### src/rtl/dmem_pkg.sv
// dmem_pkg
//   Types and constants shared by the data-memory responder and its RAM.
//   - dmem_state_t : responder FSM state (IDLE waits for a request, BUSY
//                    counts down wait states).
//   - WAIT_W       : width of the wait-state counter.
//   - laneMask     : one-hot byte enable for a byte lane.
package dmem_pkg;

    typedef enum logic {
        IDLE = 1'b0,
        BUSY = 1'b1
    } dmem_state_t;

    localparam int WAIT_W = 4;

    // Byte lane 0 is bits [7:0] of the word, lane 3 is bits [31:24].
    function automatic logic [3:0] laneMask(input logic [1:0] lane);
        return 4'b0001 << lane;
    endfunction

endpackage

### src/rtl/dmem_ram.sv
// dmem_ram
//   Word-organised data RAM. One asynchronous read port and one
//   synchronous write port with per-byte enables. Contents are not reset.
//
//   Parameters
//     DEPTH_WORDS : number of 32-bit words (power of two)
//     AW          : word index width, derived from DEPTH_WORDS
//   Ports
//     clk    in   clock; writes land on the rising edge
//     byteEn in   4  per-lane write enable (lane 0 = bits [7:0])
//     waddr  in   AW write word index
//     wdata  in   32 write data, lane b taken from wdata[8b+7:8b]
//     raddr  in   AW read word index
//     rdata  out  32 read data, combinational from raddr
module dmem_ram #(
    parameter int DEPTH_WORDS = 64,
    parameter int AW          = $clog2(DEPTH_WORDS)
) (
    input  logic          clk,
    input  logic [3:0]    byteEn,
    input  logic [AW-1:0] waddr,
    input  logic [31:0]   wdata,
    input  logic [AW-1:0] raddr,
    output logic [31:0]   rdata
);

    logic [3:0][7:0] mem [DEPTH_WORDS];

    always_ff @(posedge clk) begin
        for (int b = 0; b < 4; b++) begin
            if (byteEn[b]) begin
                mem[waddr][b] <= wdata[8*b +: 8];
            end
        end
    end

    assign rdata = mem[raddr];

endmodule

### src/rtl/dmem_responder.sv
// dmem_responder
//   Data-memory responder for the M stage. Serves one load or store at a
//   time, inserting WAIT wait states and holding the pipeline with stallM
//   until the access completes. Loads return the whole word; byte
//   extraction for lb happens in writeback.
//
//   Parameters
//     DEPTH_WORDS : words of storage (power of two, >= 4)
//     WAIT        : extra cycles per access, 0..15
//   Ports
//     clk        in   clock
//     reset      in   synchronous, active-high
//     memreqM    in   valid load/store in M
//     memwriteM  in   1 = store, 0 = load
//     sbM        in   store-byte (with memwriteM)
//     aluoutM    in   32 byte address (upper bits alias)
//     writedataM in   32 store data (sb uses [7:0])
//     readdataM  out  32 load data in the completion cycle, else 0
//     stallM     out  hold F/D/E/M while the access is in progress
//     errM       out  sticky: a misaligned sw was seen
module dmem_responder
    import dmem_pkg::*;
#(
    parameter int DEPTH_WORDS = 64,
    parameter int WAIT        = 2
) (
    input  logic        clk,
    input  logic        reset,
    input  logic        memreqM,
    input  logic        memwriteM,
    input  logic        sbM,
    input  logic [31:0] aluoutM,
    input  logic [31:0] writedataM,
    output logic [31:0] readdataM,
    output logic        stallM,
    output logic        errM
);

    localparam int AW = $clog2(DEPTH_WORDS);
    localparam bit ZERO_WAIT = (WAIT == 0);
    // Count loaded on acceptance; the access completes when it reaches 0.
    localparam logic [WAIT_W-1:0] WAIT_LAST = WAIT_W'((WAIT > 0) ? WAIT - 1 : 0);

    dmem_state_t       state;
    logic [WAIT_W-1:0] cnt;

    logic [AW-1:0] wordIdx;
    logic [1:0]    lane;
    logic          aligned;
    logic          complete;
    logic          isStore;
    logic          storeOk;
    logic          misalignedSw;
    logic [3:0]    byteEn;
    logic [31:0]   wrData;
    logic [31:0]   ramRdata;

    // Address bits above the word index alias and are intentionally dropped.
    logic unusedAddr;
    assign unusedAddr = ^aluoutM[31:AW+2];

    assign wordIdx = aluoutM[AW+1:2];
    assign lane    = aluoutM[1:0];
    assign aligned = (lane == 2'b00);

    // Completion: zero-wait requests finish in IDLE, otherwise the last
    // BUSY cycle. Dropping memreqM while BUSY is an abort, never a
    // completion, so nothing is written and no data is returned.
    always_comb begin
        complete = 1'b0;
        if (memreqM) begin
            complete = (state == IDLE) ? ZERO_WAIT : (cnt == '0);
        end
    end

    assign stallM = memreqM & ~complete;

    assign isStore      = complete & memwriteM;
    // sb can hit any lane; sw needs a word-aligned address.
    assign storeOk      = isStore & (sbM | aligned);
    assign misalignedSw = isStore & ~sbM & ~aligned;

    // A store completing in the same cycle reset is asserted is discarded.
    always_comb begin
        byteEn = 4'b0000;
        if (storeOk && !reset) begin
            byteEn = sbM ? laneMask(lane) : 4'b1111;
        end
    end

    // Byte stores replicate the byte to every lane; byteEn picks the one.
    assign wrData = sbM ? {4{writedataM[7:0]}} : writedataM;

    // Loads never set errM: the datapath issues lb as a word load with the
    // byte offset still in the address, so misaligned loads are legitimate.
    assign readdataM = (complete && !memwriteM) ? ramRdata : 32'h0;

    always_ff @(posedge clk) begin
        if (reset) begin
            state <= IDLE;
            cnt   <= '0;
            errM  <= 1'b0;
        end else begin
            case (state)
                IDLE: begin
                    if (memreqM && !ZERO_WAIT) begin
                        state <= BUSY;
                        cnt   <= WAIT_LAST;
                    end
                end
                BUSY: begin
                    if (!memreqM || cnt == '0) begin
                        state <= IDLE;
                        cnt   <= '0;
                    end else begin
                        cnt <= cnt - 1'b1;
                    end
                end
                default: begin
                    state <= IDLE;
                    cnt   <= '0;
                end
            endcase
            if (misalignedSw) begin
                errM <= 1'b1;
            end
        end
    end

    dmem_ram #(
        .DEPTH_WORDS(DEPTH_WORDS),
        .AW         (AW)
    ) uRam (
        .clk   (clk),
        .byteEn(byteEn),
        .waddr (wordIdx),
        .wdata (wrData),
        .raddr (wordIdx),
        .rdata (ramRdata)
    );

endmodule
### config.mk
export PLATFORM = ihp-sg13g2
export DESIGN_NAME = dmem_responder
export DESIGN_NICKNAME = d
export VERILOG_FILES = /design/src/rtl/dmem_pkg.sv /design/src/rtl/dmem_ram.sv /design/src/rtl/dmem_responder.sv
export SDC_FILE = /design/constraint.sdc
export NUM_CORES = 2
export LEC_CHECK = 0
export BUFFER_PORTS_ARGS = -buffer_cell sg13g2_buf_2
export CORE_UTILIZATION = 30
export CTS_CLUSTER_DIAMETER = 40
export DETAILED_ROUTE_END_ITERATION = 7
export HOLD_SLACK_MARGIN = 0.15
export SETUP_SLACK_MARGIN = 0.15
export SLEW_MARGIN = 20
export SYNTH_ARGS = -nofsm -noshare
export SYNTH_HDL_FRONTEND = slang
export SYNTH_SLANG_ARGS = --single-unit
### constraint.sdc
create_clock -name clk -period 2.95 [get_ports clk]
set_input_delay 0.295 -clock clk [delete_from_list [all_inputs] [get_ports clk]]
set_output_delay 0.295 -clock clk [all_outputs]
set_load 0.01 [all_outputs]
==> impl_metrics.csv <==
group,metric,value,unit
global_routing,grt_pass1_wl,614000,microns
place,hpwl,328000,microns
setup_path,reg2reg_depth,13,
min_path,min-delay-start,"uRam.mem[45][28]",
floorplanning,fp.coreArea,590000,sq um
synthesis,synth-compound-area-share,8.76,%
min_path,hold_end,"uRam.mem[45][28]",
sta,drv_fanout,1,
sta,finalHoldViolations,0,
floorplanning,rows,203,
setup_path,worst_r2r_startpoint,"cnt[1]",
place,dp.cells,10500,
synthesis,ys.warnings.count,1,
min_path,hp-class,"reg2reg",
synthesis,synth.avg_cell_area,22.3,sq um
floorplanning,die-area,647000,sq um
sta,finalSetupViolations,0,
detailed_routing,viasPerCell,6.11,
synthesis,yosysUniqueCellTypes,33,
sta,slew-limit-headroom,53.4,%
cts,clk_latency,0.48,ns
synthesis,synth.yosys.seq_area_share,56.7,%
sta,holdWs,0.277,ns
setup_path,cp.required,2.65,ns
floorplanning,fp.dieW,804,microns
synthesis,synth_comb_area_leader,"multiplexers",
finish,syn_to_final_growth,25.8,%
global_routing,grt_max_degree,17,
global_routing,grt_antenna_before_repair,9,
run,maxCapViolCount,0,
detailed_routing,totalWireLength,438000,microns
cts,htreeDepth,6,
synthesis,ys_ff_latch,2054,
cts,clkTransAtPathRegs,0.02,ns
place,dp_worst_setup_slack,-0.175,ns
sta,slew_viol_final,0,
detailed_routing,detail-route-antenna-nets,0,
setup_path,reg2reg_slack,0.37,ns
synthesis,syn_area,178000,sq um
synthesis,synthCells,7963,
setup_path,critPathKind,"in2out",
status,violations,"fanout limit",
place,portBuffers,78,
min_path,min_delay_path_depth,2,
synthesis,synth_xor_area_share,0.0163,%
sta,fmax,372,MHz
cts,cts_buffers,481,
global_routing,overflow,0,
detailed_routing,drtIter0Drc,4431,
synthesis,synth-simple-area-share,6.14,%
detailed_routing,drc,0,
sta,min_period,2.69,ns
setup_path,crit_fanout,8,
sta,finClkSkew,0.0109,ns
finish,fin_nets,11100,
floorplanning,taps,0,
detailed_routing,post_drt_wl_per_cell,38.6,microns
floorplanning,die_height,804,microns
status,status,"complete, but fails checks",
setup_path,rr_endpoint,"uRam.mem[40][20]",
detailed_routing,vias,69300,
pwr,ir_drop,11900,uV
cts,cts_tree,"done",
cts,root_buffer,"buf_16",
floorplanning,ioPinCount,103,
cts,cts.path.max_buffers,4,
setup_path,endpoint_kind,"primary output",
finish,drive_gt1_share,10.9,%
sta,grt_setup_unrepaired,"true",
sta,worst_pin_slew,1.17,ns
detailed_routing,dr.pass1.iters,6,
sta,fin_tns_setup,0,ns
synthesis,muxShareOfSynthArea,22.6,%
cts,cts.sinks,2054,
floorplanning,start_util,30.1,%
pwr,power.leakage,24600,nW
global_routing,grt_pass1_vias,72000,
sta,period_share,91.1,%
finish,instances_no_fill,11400,
sta,finalWorstSetupSlack,0.263,ns
setup_path,arrival,2.39,ns
pwr,powerDensity,364,nW/um^2
setup_path,critPathLaunchType,"input pin",
global_routing,grt_util_all_layers,8.42,%
finish,final_util,37.9,%
place,gp_congestion,0.472,
## kinds of logic after synthesis
| family | Yosys count |
|---|---|
| buffers and inverters | 1014 |
| AND/OR/NAND/NOR | 1324 |
| AO/OA/AOI/OAI | 1506 |
| multiplexers | 2062 |
| XOR/XNOR | 2 |
| flip-flops | 2054 |
| other | 1 |
## cell usage after synthesis
| master | count | area share (%) |
|---|---|---|
| a22oi_1 | 337 | 2.1 |
| or2_1 | 10 | 0.051 |
| nand2_1 | 665 | 2.7 |
| nor3_2 | 2 | 0.018 |
| or3_1 | 3 | 0.021 |
| buf_1 | 398 | 1.6 |
| nor4_1 | 14 | 0.086 |
| a21o_1 | 66 | 0.47 |
| o21ai_1 | 668 | 3.4 |
| tiehi | 1 | 0.0041 |
| mux2_1 | 1922 | 20 |
| xor2_1 | 2 | 0.016 |
| buf_16 | 2 | 0.051 |
| nand3b_1 | 12 | 0.086 |
| a21oi_1 | 242 | 1.2 |
| nor2_1 | 179 | 0.73 |
| nor3_1 | 13 | 0.066 |
| buf_2 | 266 | 1.4 |
| nor4_2 | 1 | 0.012 |
| dfrbpq_1 | 2054 | 57 |
| nand4_1 | 8 | 0.049 |
| a221oi_1 | 193 | 1.6 |
| and3_1 | 28 | 0.20 |
| buf_8 | 16 | 0.21 |
| and4_1 | 28 | 0.23 |
| nor2b_1 | 35 | 0.18 |
| and2_1 | 57 | 0.29 |
| mux4_1 | 140 | 3.0 |
| nand3_1 | 177 | 0.90 |
| nand2_2 | 30 | 0.18 |
| nand2b_1 | 62 | 0.32 |
| inv_1 | 33 | 0.10 |
| buf_4 | 299 | 2.4 |
## routing by layer
layer / global-route usage (%) / vias up / routed length [microns]
Metal5: 0.0556 / - / 1170
Metal4: 0.472 / 65 / 17400
Metal3: 14.6 / 1787 / 207000
Metal2: 18.8 / 32700 / 212000
Metal1: - / 34800 / -
## where the power goes
part           switching (mW)  internal, mW
clock network            11.6          29.3
logic                    1.79         0.775
registers              0.0292          37.9
## per-stage QoR
stage	power (mW)	area [sq um]
final	81.4	224000
after CTS	81.2	223000
after global routing	82.7	224000
after detailed placement	40.7	195000
after global placement	40.7	195000
after floorplan	39.6	193000
## cell usage in the layout, fill, tap and decap left out, types with 8 or more instances in the layout
| master | netlist | routed |
|---|---|---|
| nand2_2 | 30 | 31 |
| nor2b_1 | 35 | 35 |
| and4_1 | 28 | 28 |
| and2_1 | 57 | 57 |
| dlygate4sd3_1 | 0 | 10 |
| mux4_1 | 140 | 140 |
| or2_1 | 10 | 10 |
| a22oi_1 | 337 | 337 |
| nor4_1 | 14 | 12 |
| nor2_1 | 179 | 179 |
| nand3_1 | 177 | 177 |
| buf_1 | 398 | 1018 |
| nand2_1 | 665 | 664 |
| buf_8 | 16 | 141 |
| nand3b_1 | 12 | 12 |
| buf_2 | 266 | 324 |
| a21oi_1 | 242 | 239 |
| mux2_1 | 1922 | 1922 |
| nor3_1 | 13 | 13 |
| tiehi | 1 | 2054 |
| inv_2 | 0 | 81 |
| buf_4 | 299 | 65 |
| inv_4 | 0 | 44 |
| o21ai_1 | 668 | 668 |
| a221oi_1 | 193 | 193 |
| dfrbpq_1 | 2054 | 2054 |
| nand4_1 | 8 | 8 |
| and3_1 | 28 | 28 |
| nand2b_1 | 62 | 62 |
| inv_1 | 33 | 120 |
| a21o_1 | 66 | 66 |
| buf_16 | 2 | 546 |
## worst max path at each step
stage / from / slack (ns) / cells after the start / to
3_3_place_gp: sbM / 0.12 / 7 / uRam.mem[23][23]
5_1_grt: aluoutM[2] / 0.12 / 12 / readdataM[13]
2_1_floorplan: aluoutM[3] / 1.12 / 9 / readdataM[26]
6_report: aluoutM[3] / 0.26 / 11 / readdataM[28]
4_1_cts: aluoutM[4] / 0.16 / 12 / readdataM[23]
3_5_place_dp: sbM / -0.17 / 12 / uRam.mem[45][22]
## critical path, cell delays in order
cell      delay (ns)
buf_2           0.16
buf_8           0.15
buf_4           0.17
buf_2           0.19
buf_1           0.20
nand3_1         0.12
a22oi_1         0.13
o21ai_1         0.18
a221oi_1        0.34
a21oi_1         0.28
buf_2           0.15
## flip-flops by register name, indices dropped and copies added (netlist names)
signal,cells
uRam.mem,2048
state,1
errM,1
cnt,4
## area by class of cell
cell class	instances	area, sq um
fillers	35200	367000
flip-flops and latches	2054	101000
multi-input cells	4894	66800
clock buffers	632	26800
tie cells	2054	14900
repair buffers	1472	12800
clock inverters	212	1540
inverters	33	181
diodes	3	16.3
## timing repair
item                                   in CTS  in global routing
gates cloned                                0                  0
setup endpoints to repair                 194                 60
hold buffers                               10                  0
endpoints found under the hold margin      43                  0
setup buffers                               3                  0
pin swaps                                   2                  3
gates resized for setup                     0                 21
Power figures use the tool's default switching activity.
